**config.mk**
```make
export PLATFORM = ihp-sg13g2
export DESIGN_NAME = id_ex_stage_flat
export DESIGN_NICKNAME = d
export VERILOG_FILES = /design/src/rtl/mips_pipe_pkg.sv /design/src/rtl/id_ex_stage_if.sv /design/src/rtl/load_use_detect.sv /design/src/rtl/id_ex_stage.sv /design/src/flat_wrapper.sv
export SDC_FILE = /design/constraint.sdc
export NUM_CORES = 1
export LEC_CHECK = 0
export BUFFER_PORTS_ARGS = -buffer_cell sg13g2_buf_2
export CAP_MARGIN = 20
export CORE_MARGIN = 20
export CORE_UTILIZATION = 31
export DETAILED_ROUTE_END_ITERATION = 8
export GPL_TIMING_DRIVEN = 0
export HOLD_SLACK_MARGIN = 0.05
export RECOVER_POWER = 25
export SYNTH_ARGS = -nofsm -noshare
export SYNTH_HDL_FRONTEND = slang
export SYNTH_SLANG_ARGS = --single-unit
```
**constraint.sdc**
```tcl
create_clock -name clk_i -period 1.6 [get_ports clk_i]
set_input_delay 0.16 -clock clk_i [delete_from_list [all_inputs] [get_ports clk_i]]
set_output_delay 0.16 -clock clk_i [all_outputs]
set_load 0.005 [all_outputs]
```
**src/rtl/mips_pipe_pkg.sv**
```systemverilog
// Shared definitions for the pipelined MIPS core: control-bundle bit layout and widths.
// IMM_ZERO_EXT_EN, when defined, makes the ZEXT control bit meaningful in ID/EX.
package mips_pipe_pkg;

  localparam int CTRL_W     = 10;

  // Decoded control bundle layout; ALU_OP occupies the top three bits.
  localparam int MEM_READ   = 0;
  localparam int MEM_WRITE  = 1;
  localparam int REG_WRITE  = 2;
  localparam int BRANCH     = 3;
  localparam int ALU_SRC    = 4;
  localparam int REG_DST    = 5;
  localparam int ZEXT       = 6;
  localparam int ALU_OP_LSB = 7;
  localparam int ALU_OP_W   = 3;

  localparam logic [CTRL_W-1:0] NOP_CTRL = '0;

endpackage

```
**src/rtl/id_ex_stage_if.sv**
```systemverilog
// ID-side inputs and EX-side outputs of the ID/EX pipeline boundary.
// master drives the ID side; slave is the pipeline register itself.
interface id_ex_stage_if #(
  parameter int DATA_W = 32,
  parameter int REG_AW = 5
) ();
  import mips_pipe_pkg::*;

  logic                valid_i;
  logic                stall_i;
  logic                flush_i;
  logic [DATA_W-1:0]   pc_plus4_i;
  logic [DATA_W-1:0]   rs_data_i;
  logic [DATA_W-1:0]   rt_data_i;
  logic [DATA_W-1:0]   imm_ext_i;
  logic [REG_AW-1:0]   rs_i;
  logic [REG_AW-1:0]   rt_i;
  logic [REG_AW-1:0]   rd_i;
  logic [5:0]          funct_i;
  logic [CTRL_W-1:0]   ctrl_i;

  logic                valid_o;
  logic [DATA_W-1:0]   pc_plus4_o;
  logic [DATA_W-1:0]   rs_data_o;
  logic [DATA_W-1:0]   rt_data_o;
  logic [DATA_W-1:0]   imm_o;
  logic [REG_AW-1:0]   rs_o;
  logic [REG_AW-1:0]   rt_o;
  logic [REG_AW-1:0]   rd_o;
  logic [5:0]          funct_o;
  logic [CTRL_W-1:0]   ctrl_o;
  logic                load_use_stall_o;

  modport master (
    output valid_i, stall_i, flush_i, pc_plus4_i, rs_data_i, rt_data_i, imm_ext_i,
           rs_i, rt_i, rd_i, funct_i, ctrl_i,
    input  valid_o, pc_plus4_o, rs_data_o, rt_data_o, imm_o, rs_o, rt_o, rd_o,
           funct_o, ctrl_o, load_use_stall_o
  );

  modport slave (
    input  valid_i, stall_i, flush_i, pc_plus4_i, rs_data_i, rt_data_i, imm_ext_i,
           rs_i, rt_i, rd_i, funct_i, ctrl_i,
    output valid_o, pc_plus4_o, rs_data_o, rt_data_o, imm_o, rs_o, rt_o, rd_o,
           funct_o, ctrl_o, load_use_stall_o
  );

endinterface

```
**src/rtl/load_use_detect.sv**
```systemverilog
// Combinational load-use hazard compare between the load in EX and the instruction in ID.
// Kept standalone so the IF/ID hold logic can reuse the same decision.
module load_use_detect #(
  parameter int REG_AW = 5
) (
  input  logic              ex_valid,
  input  logic              ex_mem_read,
  input  logic [REG_AW-1:0] ex_rt,
  input  logic              id_valid,
  input  logic [REG_AW-1:0] id_rs,
  input  logic [REG_AW-1:0] id_rt,
  input  logic              id_mem_write,
  input  logic              id_branch,
  input  logic              id_reg_dst,
  output logic              stall
);

  logic id_uses_rt;
  logic rs_match;
  logic rt_match;

  // Stores, branches and R-type ops read rt as a source; other I-types write it.
  assign id_uses_rt = id_mem_write | id_branch | id_reg_dst;
  assign rs_match   = (ex_rt == id_rs);
  assign rt_match   = (ex_rt == id_rt) & id_uses_rt;

  // A load into $0 never produces a value worth waiting for.
  assign stall = ex_valid & ex_mem_read & id_valid & (ex_rt != '0) & (rs_match | rt_match);

endmodule

```
**src/rtl/id_ex_stage.sv**
```systemverilog
// ID/EX pipeline register with load-use bubble insertion.
// IMM_ZERO_EXT_EN: when defined, ctrl ZEXT selects a zero-extended 16-bit immediate.
module id_ex_stage
  import mips_pipe_pkg::*;
#(
  parameter int DATA_W = 32,
  parameter int REG_AW = 5
) (
  input  logic          clk_i,
  input  logic          rst_i,
  id_ex_stage_if.slave  bus
);

  logic                valid_reg;
  logic [DATA_W-1:0]   pc_plus4_reg;
  logic [DATA_W-1:0]   rs_data_reg;
  logic [DATA_W-1:0]   rt_data_reg;
  logic [DATA_W-1:0]   imm_reg;
  logic [REG_AW-1:0]   rs_reg;
  logic [REG_AW-1:0]   rt_reg;
  logic [REG_AW-1:0]   rd_reg;
  logic [5:0]          funct_reg;
  logic [CTRL_W-1:0]   ctrl_reg;

  logic [DATA_W-1:0]   imm_next;
  logic [CTRL_W-1:0]   ctrl_next;
  logic                load_use;

  load_use_detect #(.REG_AW(REG_AW)) u_detect (
    .ex_valid     (valid_reg),
    .ex_mem_read  (ctrl_reg[MEM_READ]),
    .ex_rt        (rt_reg),
    .id_valid     (bus.valid_i),
    .id_rs        (bus.rs_i),
    .id_rt        (bus.rt_i),
    .id_mem_write (bus.ctrl_i[MEM_WRITE]),
    .id_branch    (bus.ctrl_i[BRANCH]),
    .id_reg_dst   (bus.ctrl_i[REG_DST]),
    .stall        (load_use)
  );

`ifdef IMM_ZERO_EXT_EN
  // andi/ori/xori want the raw 16-bit field, not the sign-extended one.
  assign imm_next = bus.ctrl_i[ZEXT] ? {{(DATA_W-16){1'b0}}, bus.imm_ext_i[15:0]}
                                     : bus.imm_ext_i;
`else
  assign imm_next = bus.imm_ext_i;
`endif

  // An empty ID slot must never carry controls into EX.
  assign ctrl_next = bus.valid_i ? bus.ctrl_i : NOP_CTRL;

  always_ff @(posedge clk_i) begin
    if (rst_i) begin
      valid_reg    <= 1'b0;
      pc_plus4_reg <= '0;
      rs_data_reg  <= '0;
      rt_data_reg  <= '0;
      imm_reg      <= '0;
      rs_reg       <= '0;
      rt_reg       <= '0;
      rd_reg       <= '0;
      funct_reg    <= '0;
      ctrl_reg     <= NOP_CTRL;
    end else if (bus.flush_i) begin
      valid_reg <= 1'b0;
      ctrl_reg  <= NOP_CTRL;
    end else if (bus.stall_i) begin
      valid_reg <= valid_reg;
    end else if (load_use) begin
      // IF/ID holds the dependent instruction, so only a bubble enters EX.
      valid_reg <= 1'b0;
      ctrl_reg  <= NOP_CTRL;
    end else begin
      valid_reg    <= bus.valid_i;
      pc_plus4_reg <= bus.pc_plus4_i;
      rs_data_reg  <= bus.rs_data_i;
      rt_data_reg  <= bus.rt_data_i;
      imm_reg      <= imm_next;
      rs_reg       <= bus.rs_i;
      rt_reg       <= bus.rt_i;
      rd_reg       <= bus.rd_i;
      funct_reg    <= bus.funct_i;
      ctrl_reg     <= ctrl_next;
    end
  end

  assign bus.valid_o          = valid_reg;
  assign bus.pc_plus4_o       = pc_plus4_reg;
  assign bus.rs_data_o        = rs_data_reg;
  assign bus.rt_data_o        = rt_data_reg;
  assign bus.imm_o            = imm_reg;
  assign bus.rs_o             = rs_reg;
  assign bus.rt_o             = rt_reg;
  assign bus.rd_o             = rd_reg;
  assign bus.funct_o          = funct_reg;
  assign bus.ctrl_o           = ctrl_reg;
  assign bus.load_use_stall_o = load_use;

endmodule

```
**src/flat_wrapper.sv**
```systemverilog
// flat-port wrapper written by rule: the top's interface ports become plain ports
module id_ex_stage_flat import mips_pipe_pkg::*;
#(
  parameter int DATA_W = 32,
  parameter int REG_AW = 5
)
  (clk_i, rst_i, bus_valid_i, bus_stall_i, bus_flush_i, bus_pc_plus4_i, bus_rs_data_i, bus_rt_data_i, bus_imm_ext_i, bus_rs_i, bus_rt_i, bus_rd_i, bus_funct_i, bus_ctrl_i, bus_valid_o, bus_pc_plus4_o, bus_rs_data_o, bus_rt_data_o, bus_imm_o, bus_rs_o, bus_rt_o, bus_rd_o, bus_funct_o, bus_ctrl_o, bus_load_use_stall_o);
  id_ex_stage_if #(.DATA_W(DATA_W), .REG_AW(REG_AW)) bus_i ();
  input  logic clk_i;
  input  logic rst_i;
  input wire logic [$bits(bus_i.valid_i)-1:0] bus_valid_i;
  input wire logic [$bits(bus_i.stall_i)-1:0] bus_stall_i;
  input wire logic [$bits(bus_i.flush_i)-1:0] bus_flush_i;
  input wire logic [$bits(bus_i.pc_plus4_i)-1:0] bus_pc_plus4_i;
  input wire logic [$bits(bus_i.rs_data_i)-1:0] bus_rs_data_i;
  input wire logic [$bits(bus_i.rt_data_i)-1:0] bus_rt_data_i;
  input wire logic [$bits(bus_i.imm_ext_i)-1:0] bus_imm_ext_i;
  input wire logic [$bits(bus_i.rs_i)-1:0] bus_rs_i;
  input wire logic [$bits(bus_i.rt_i)-1:0] bus_rt_i;
  input wire logic [$bits(bus_i.rd_i)-1:0] bus_rd_i;
  input wire logic [$bits(bus_i.funct_i)-1:0] bus_funct_i;
  input wire logic [$bits(bus_i.ctrl_i)-1:0] bus_ctrl_i;
  output wire logic [$bits(bus_i.valid_o)-1:0] bus_valid_o;
  output wire logic [$bits(bus_i.pc_plus4_o)-1:0] bus_pc_plus4_o;
  output wire logic [$bits(bus_i.rs_data_o)-1:0] bus_rs_data_o;
  output wire logic [$bits(bus_i.rt_data_o)-1:0] bus_rt_data_o;
  output wire logic [$bits(bus_i.imm_o)-1:0] bus_imm_o;
  output wire logic [$bits(bus_i.rs_o)-1:0] bus_rs_o;
  output wire logic [$bits(bus_i.rt_o)-1:0] bus_rt_o;
  output wire logic [$bits(bus_i.rd_o)-1:0] bus_rd_o;
  output wire logic [$bits(bus_i.funct_o)-1:0] bus_funct_o;
  output wire logic [$bits(bus_i.ctrl_o)-1:0] bus_ctrl_o;
  output wire logic [$bits(bus_i.load_use_stall_o)-1:0] bus_load_use_stall_o;
  assign bus_i.valid_i = bus_valid_i;
  assign bus_i.stall_i = bus_stall_i;
  assign bus_i.flush_i = bus_flush_i;
  assign bus_i.pc_plus4_i = bus_pc_plus4_i;
  assign bus_i.rs_data_i = bus_rs_data_i;
  assign bus_i.rt_data_i = bus_rt_data_i;
  assign bus_i.imm_ext_i = bus_imm_ext_i;
  assign bus_i.rs_i = bus_rs_i;
  assign bus_i.rt_i = bus_rt_i;
  assign bus_i.rd_i = bus_rd_i;
  assign bus_i.funct_i = bus_funct_i;
  assign bus_i.ctrl_i = bus_ctrl_i;
  assign bus_valid_o = bus_i.valid_o;
  assign bus_pc_plus4_o = bus_i.pc_plus4_o;
  assign bus_rs_data_o = bus_i.rs_data_o;
  assign bus_rt_data_o = bus_i.rt_data_o;
  assign bus_imm_o = bus_i.imm_o;
  assign bus_rs_o = bus_i.rs_o;
  assign bus_rt_o = bus_i.rt_o;
  assign bus_rd_o = bus_i.rd_o;
  assign bus_funct_o = bus_i.funct_o;
  assign bus_ctrl_o = bus_i.ctrl_o;
  assign bus_load_use_stall_o = bus_i.load_use_stall_o;
  id_ex_stage #(.DATA_W(DATA_W), .REG_AW(REG_AW)) u_core (.clk_i(clk_i), .rst_i(rst_i), .bus(bus_i));
endmodule
```
==> flow_summary.ini, run 1 <==
[run_status]
status = complete, but fails checks
violations = max-fanout violations, negative setup slack

[power_and_ir_drop]
p_per_area_mw_per_mm2 = 471
power.switching_mw = 1.92
swShare = 0.168
vdd_drop_max_mv = 14.9
p_int_mw = 9.50
p_leak_nw = 1660
p_comb_frac = 0.118
pwr-share-seq = 0.500
p_clk_frac = 0.381

[global_route]
grt_max_degree = 17
grt_pass1_vias = 7873
grt_overflow = 0
globalRouteTotalUtil = 0.0817
grt_pass1_wl_um = 61100
antenna_found_initial = 0

[floorplanning]
fp.dieW_um = 259
row_count = 57
ioPinCount = 325
taps = 0
dieArea_mm2 = 0.0672
die_h_um = 259
initial_core_util = 0.316
core_area_mm2 = 0.0472

[timing]
period_minus_slack_ps = 1600
drv_fanout = 1
hold_violations = 0
setup_viol = 1
worst_pin_slew_ps = 291
slew_viol_final = 0
final.setup.worst_slack_ps = -1.46
post-route-period-util = 1.00
slew_headroom = 0.884
rsz0062_at_grt = yes
fin_skew_ps = 6.11
fmax_mhz = 624

[setup_path]
worstPathRequired_ps = 1850
arrival_ps = 1850
start_kind = register
crit_type = reg -> reg
crit_fanout = 8
crit_path_end_kind = register
reg2reg_depth = 13

[final_layout]
layout_commonest_cell = nor2b_1
antenna_cells = 0
fin_nets = 1663
synthToLayoutAreaGrowth_pct = 62.9
stdcell_count = 1497
drive_gt1_frac = 0.251
final_cell_mix = nor2b_1, buf_2, tiehi
num-fill-cells = 2602

[route]
post-route-drc-count = 0
drtIter0Drc = 243
drtPass1Iterations = 4
vias = 7262
routedLengthmetal2_um = 23700
totalWireLength_um = 42500
metal3WireLength_um = 18100
vias_per_cell = 4.85
wl_per_cell_um = 28.4
route.metal4.wl_um = 716
ant_nets = 0

[cts]
cts_tree = done
h-tree-depth = 5
cts_buffers = 49
clock_sinks = 160
clock-root-buffer = buf_8
clk_pin_slew_ps = 30
clockBufferDepth = 3
clock_latency_ps = 370

[synth]
syn_inst = 735
synth_top_area_share = 0.526
synth_flop_cell = dfrbpq_1
ys_ff_latch = 160
synth_top_area_cell = dfrbpq_1
synth.distinct_cells = 23
avgSynthCellArea_um2 = 20.3
synth_area_mm2 = 0.0149
synth.area.top_cells = dfrbpq_1, nor2b_1, mux2_1
synth_warnings = 1
seq_area_frac_synth = 0.526

[placement]
post-place-ws_ps = -879
port-buffer-count = 323
dp_cells = 1271
dpl.hpwl_um = 31700
place_congestion = 0.561

[flow_run]
drv_cap = 0

[min_path]
min_path_type = in -> reg
min_path_cells = 3
logic make-up (layout without fill, tap and decap cells):
logic type / count (synthesis) / after routing / share of synthesized area
mux: 149 / 149 / 0.182
simple gates: 331 / 331 / 0.201
flops: 160 / 160 / 0.526
buf+inv: 60 / 663 / 0.0658
compound gates: 24 / 24 / 0.0147
other cells: 1 / 160 / 0.000487
xor+xnor: 10 / 10 / 0.00975
flip-flops by register name (all words and copies together), names as in the netlist:
signal                 count
u_core.bus.rd_o            5
u_core.bus.imm_o          32
u_core.bus.valid_o         1
u_core.bus.rs_o            5
u_core.bus.rs_data_o      32
u_core.bus.rt_o            5
u_core.bus.rt_data_o      32
u_core.bus.ctrl_o         10
u_core.bus.funct_o         6
u_core.bus.pc_plus4_o     32
path summary, 6_finish.rpt:
path / start / to / slack (ps)
max: u_core.bus.rt_o[4] / u_core.bus.rs_o[3] / -1
min: bus_imm_ext_i[7] / u_core.bus.imm_o[7] / 70
max reg2reg: u_core.bus.rt_o[4] / u_core.bus.rs_o[3] / -1
min reg2reg: u_core.bus.ctrl_o[4] / u_core.bus.ctrl_o[4] / 300
what timing repair did:
item,4_1_cts,5_1_grt
setup endpoints to repair,138,120
pin swaps,3,4
hold buffers,152,4
setup buffers,8,17
endpoints found under the hold margin,150,4
gates resized for setup,54,35
final cells by class:
| cell class | count | area [um2] | share of cell area |
|---|---|---|---|
| sequential | 160 | 7850 | 0.324 |
| timing repair buffer | 555 | 6700 | 0.276 |
| multi-input combinational | 514 | 6080 | 0.251 |
| clock buffer | 49 | 1500 | 0.0620 |
| tie | 160 | 1160 | 0.0479 |
| buffer | 58 | 956 | 0.0394 |
| inverter | 1 | 5.44 | 0.000224 |
power by group through the flow:
stage               sequential, mW  combinational (mW)  clock (mW)
floorplan                     5.75               0.572           0
global placement              5.75               0.956           0
detailed placement            5.76                1.00           0
CTS                           5.71                1.28        4.46
global route                  5.73                1.45        4.62
finish                        5.71                1.35        4.35
per-stage QoR:
| stage | total power, mW | area [um2] | setup TNS [ps] | util | hold WS, ps |
|---|---|---|---|---|---|
| after floorplan | 6.32 | 16000 | 0 | - | 270 |
| after global placement | 6.71 | 19000 | 0 | 0.402 | 290 |
| after detailed placement | 6.76 | 19400 | -70030 | 0.411 | 293 |
| after CTS | 11.5 | 23700 | -34.6 | 0.503 | 50.1 |
| after global routing | 11.8 | 24300 | -3370 | 0.514 | 50.6 |
| final | 11.4 | 24300 | -1.46 | 0.514 | 71.1 |
synth_stat cells (2+ instances only):
master,n
nor3_1,2
xor2_1,10
nor2_1,4
dfrbpq_1,160
and2_1,9
nor2b_1,299
nand2_1,11
o21ai_1,12
a21oi_1,11
mux2_1,149
buf_16,12
buf_8,5
buf_1,41
routing by layer:
layer | GRT usage | part of all wire | vias to the layer above
Metal5 | 0 | 0 | -
Metal4 | 0 | 0.017 | 0
Metal3 | 0.125 | 0.42 | 81
Metal2 | 0.210 | 0.56 | 3300
Metal1 | - | - | 3881
critical path: stages, from the launching register on:
cell and delay [ps]:
dfrbpq_2 210, xor2_1 120, nor4_2 130, a22oi_1 120
buf_4 100, o21ai_1 130, buf_8 120, buf_8 70
buf_8 70, buf_16 60, buf_16 60, buf_16 70
buf_16 70, mux2_1 160
Power figures use the tool's default switching activity.
==> inputs of run 2 (changes only) <==
Clock period 1.6 ns to 1.5 ns, I/O delays scaled along.
==> flow_summary.ini, run 2 (synthesis gave the netlist of run 1 again) <==
[final_layout]
drive_gt1_frac = 0.261
fin_util = 0.520
final_cell_mix = nor2b_1, buf_2, dlygate4sd3_1, tiehi, dfrbpq_1
final_area_mm2 = 0.0245
synthToLayoutAreaGrowth_pct = 64.7
num-fill-cells = 2573
fin_nets = 1666
layout_commonest_cell = nor2b_1
antenna_cells = 0

[placement]
port-buffer-count = 323
place_congestion = 0.561
dpl.hpwl_um = 31700
place_area_mm2 = 0.0194

[setup_path]
reg2reg_from = u_core.bus.rt_o[2]
reg2reg_depth = 12
crit_fanout = 8
worstPathRequired_ps = 1750
rrSetupSlack_ps = -70
cp.depth = 12
rr_endpoint = u_core.bus.rs_o[3]
crit_type = reg -> reg
start_kind = register
crit_path_frequent_cell = buf_16
worstPathCellList = xor2_1 > nor4_2 > a22oi_1 > buf_4 > o21ai_1 > buf_8 > buf_2 > buf_8 > buf_16 > buf_16 > buf_16 > mux2_1
crit_path_end_kind = register
slowest_stage = dfrbpq_2
cpPeakStageDelay_ps = 210
critPathTopFamily = buffers and inverters
critPathBufInv = 7
arrival_ps = 1820

[min_path]
worst_hold_startpoint = bus_ctrl_i[8]
min_path_type = in -> reg
min_path_cells = 4
hold_path_end = u_core.bus.ctrl_o[8]

[timing]
hold_violations = 0
drv_fanout = 1
period_minus_slack_ps = 1570
post-route-period-util = 1.04
fin_skew_ps = 4.80
hold_ws_ps = 55.3
rsz0062_at_grt = yes
final.setup.worst_slack_ps = -67.4
slew_headroom = 0.883
setup_viol = 124
fmax_mhz = 638
slew_viol_final = 0
worst_pin_slew_ps = 294

[cts]
clock-root-buffer = buf_8
cts_buffers = 49
clock_latency_ps = 370
cts_tree = done
clock_sinks = 160
clk_pin_slew_ps = 30
clockBufferDepth = 3
h-tree-depth = 5

[power_and_ir_drop]
vdd_drop_max_mv = 15.9
p_total_mw = 12.2
p_per_area_mw_per_mm2 = 498
p_leak_nw = 1650

[global_route]
globalRouteTotalUtil = 0.0821
grt_pass1_vias = 7928
antenna_found_initial = 0
grt_overflow = 0
grt_max_degree = 17
grt_pass1_wl_um = 61600

[route]
totalWireLength_um = 42400
vias_per_cell = 4.83
wl_per_cell_um = 28.3
routedLengthmetal2_um = 23600
post-route-drc-count = 0
metal3WireLength_um = 18100
ant_nets = 0
vias = 7240
route.metal4.wl_um = 689
drtPass1Iterations = 4
drtIter0Drc = 274

[floorplanning]
dieArea_mm2 = 0.0672
die_h_um = 259
ioPinCount = 325
row_count = 57
taps = 0
fp.dieW_um = 259
core_area_mm2 = 0.0472
initial_core_util = 0.316

[run_status]
violations = max-fanout violations, negative setup slack
status = complete, but fails checks

[flow_run]
drv_cap = 0
[run 2: worst register-to-register path: cells and delay by family, from the launching register on]
family	cells	stage delay (ps)
AND/OR/NAND/NOR	1	140
AO/OA/AOI/OAI	2	250
buffers and inverters	7	590
multiplexers	1	160
XOR/XNOR	1	110
flip-flops	1	210
[run 2: layout make-up]
cell class,instances,area (um2),share of cell area
plain buffers,55,893,0.0364
clock buffers,49,1500,0.0613
inverters,1,5.44,0.000222
multi-input cells,514,6080,0.248
flip-flops and latches,160,7850,0.320
tie cells,160,1160,0.0474
repair buffers,561,7030,0.287
[run 2: how the worst max path moves through the flow]
stage | from | to | slack (ps)
after floorplan | u_core.bus.rt_o[2] | u_core.bus.imm_o[18] | 170
after global placement | rst_i | u_core.bus.imm_o[5] | -40
after detailed placement | u_core.bus.rt_o[2] | u_core.bus.imm_o[7] | -980
after CTS | u_core.bus.rt_o[4] | u_core.bus.rt_data_o[30] | -100
after global routing | u_core.bus.rt_o[2] | u_core.bus.imm_o[6] | -160
final | u_core.bus.rt_o[2] | u_core.bus.rs_o[3] | -70
[run 2: report_power, final]
part           internal, mW  switching [mW]
sequential             6.03          0.0668
combinational         0.970           0.502
clock                  3.16            1.47
total                  10.2            2.04
[run 2: stage by stage]
stage                     setup slack, ps  TNS, ps  cells
after floorplan                       173        0    894
after global placement              -35.6    -1050   1217
after detailed placement             -979   -83640   1271
after CTS                            -104    -7080   1497
after global routing                 -156   -15390   1500
final                               -67.4    -3030   1500
[run 2: repair_timing]
| item | in CTS | in global routing |
|---|---|---|
| pin swaps | 4 | 5 |
| hold buffers | 160 | 1 |
| resized for setup | 77 | 24 |
| hold endpoints to repair | 158 | 1 |
| setup endpoints to repair | 138 | 140 |
| setup buffers | 18 | 6 |
[run 2: routing by layer]
metal   part of all wire  vias up  global-route usage
Metal1                 -     3881                   -
Metal2              0.56     3259               0.211
Metal3              0.43      100               0.126
Metal4             0.016        0                   0
Metal5                 0        -                   0
==> inputs of run 3 (changes only) <==
Settings changed: CAP_MARGIN 20 to not set, MAX_ROUTING_LAYER set to Metal4.
==> flow_summary.ini, run 3 (synthesis gave the netlist of run 1 again) <==
[global_route]
grt_pass1_vias = 7989
grt_pass1_wl_um = 61900
grt_max_degree = 17
antenna_found_initial = 0
grt_overflow = 0
globalRouteTotalUtil = 0.114

[final_layout]
fin_nets = 1667
final_cell_mix = nor2b_1, buf_2, dlygate4sd3_1, tiehi, dfrbpq_1
layout_commonest_cell = nor2b_1
synthToLayoutAreaGrowth_pct = 65.1
stdcell_count = 1501
drive_gt1_frac = 0.260
antenna_cells = 0
fin_util = 0.521
final_area_mm2 = 0.0246

[cts]
clock-root-buffer = buf_8
clk_pin_slew_ps = 30
cts_tree = done
clock_sinks = 160
cts_buffers = 49
h-tree-depth = 5
clock_latency_ps = 370
clockBufferDepth = 3

[setup_path]
crit_fanout = 8
crit_path_end_kind = register
arrival_ps = 1820
crit_type = reg -> reg
start_kind = register
rr_endpoint = u_core.bus.rs_o[3]
worstPathRequired_ps = 1750
reg2reg_depth = 12
rrSetupSlack_ps = -70
reg2reg_from = u_core.bus.rt_o[2]

[route]
vias_per_cell = 4.83
wl_per_cell_um = 28.3
ant_nets = 0
drtPass1Iterations = 4
post-route-drc-count = 0
drtIter0Drc = 294
totalWireLength_um = 42500
vias = 7253

[timing]
fmax_mhz = 638
rsz0062_at_grt = yes
slew_viol_final = 0
hold_violations = 0
worst_pin_slew_ps = 290
post-route-period-util = 1.05
setup_viol = 110
period_minus_slack_ps = 1570
slew_headroom = 0.884
hold_ws_ps = 52.5
drv_fanout = 1
tns_ps = -3320
final.setup.worst_slack_ps = -68.3
fin_skew_ps = 5.46

[floorplanning]
ioPinCount = 325
die_h_um = 259
fp.dieW_um = 259
initial_core_util = 0.316
dieArea_mm2 = 0.0672
core_area_mm2 = 0.0472
taps = 0
row_count = 57

[power_and_ir_drop]
vdd_drop_max_mv = 15.9
p_total_mw = 12.2
p_per_area_mw_per_mm2 = 497
p_leak_nw = 1640

[placement]
dp_cells = 1271
post-place-ws_ps = -979
place_congestion = 0.700
place_area_mm2 = 0.0194
dpl.hpwl_um = 31700
port-buffer-count = 323

[flow_run]
drv_cap = 0

[run_status]
violations = max-fanout violations, negative setup slack
status = complete, but fails checks

[min_path]
hold_path_end = u_core.bus.ctrl_o[8]
min_path_type = in -> reg
worst_hold_startpoint = bus_ctrl_i[8]
min_path_cells = 4
-- run 3: cell types whose count changed in the layout (fill, tap and decap cells not counted), sizes merged --
cell and change:
buf +1
-- run 3: routing by layer --
metal,track usage,wire length [um],up-vias,share of wire
Metal1,-,-,3885,-
Metal5,-,0,-,0
Metal2,0.211,23800,3282,0.56
Metal3,0.126,18100,86,0.43
Metal4,0,641,0,0.015
-- run 3: final cells by class --
| cell class | instances | area, um2 |
|---|---|---|
| repair buffers | 562 | 7100 |
| plain buffers | 55 | 878 |
| fillers | 2573 | 22600 |
| flip-flops and latches | 160 | 7850 |
| clock buffers | 49 | 1500 |
| multi-input cells | 514 | 6080 |
| tie cells | 160 | 1160 |
| inverters | 1 | 5.44 |
-- run 3: worst max-delay path by stage --
stage	startpoint	depth (start not counted)	end
3_3_place_gp	rst_i	6	u_core.bus.imm_o[5]
6_report	u_core.bus.rt_o[2]	12	u_core.bus.rs_o[3]
5_1_grt	u_core.bus.rt_o[2]	11	u_core.bus.imm_o[6]
4_1_cts	u_core.bus.rt_o[4]	11	u_core.bus.rt_data_o[30]
3_5_place_dp	u_core.bus.rt_o[2]	11	u_core.bus.imm_o[7]
2_1_floorplan	u_core.bus.rt_o[2]	9	u_core.bus.imm_o[18]
-- run 3: what timing repair did --
action	CTS	global route
endpoints found under the hold margin	158	1
hold buffers	160	1
setup buffers	18	9
gates resized for setup	77	29
pin swaps	4	5
setup endpoints to repair	138	140
-- run 3: worst max-delay path, cell delays in order (launching register included) --
cell,delay (ps)
dfrbpq_2,210
xor2_1,110
nor4_2,140
a22oi_1,120
buf_4,100
o21ai_1,130
buf_8,130
buf_2,80
buf_8,70
buf_16,70
buf_16,60
buf_16,70
mux2_1,150
-- run 3: power breakdown --
part           internal [mW]  switching, mW
clock                   3.16           1.48
combinational          0.976          0.504
sequential              6.03         0.0671
total                   10.2           2.05
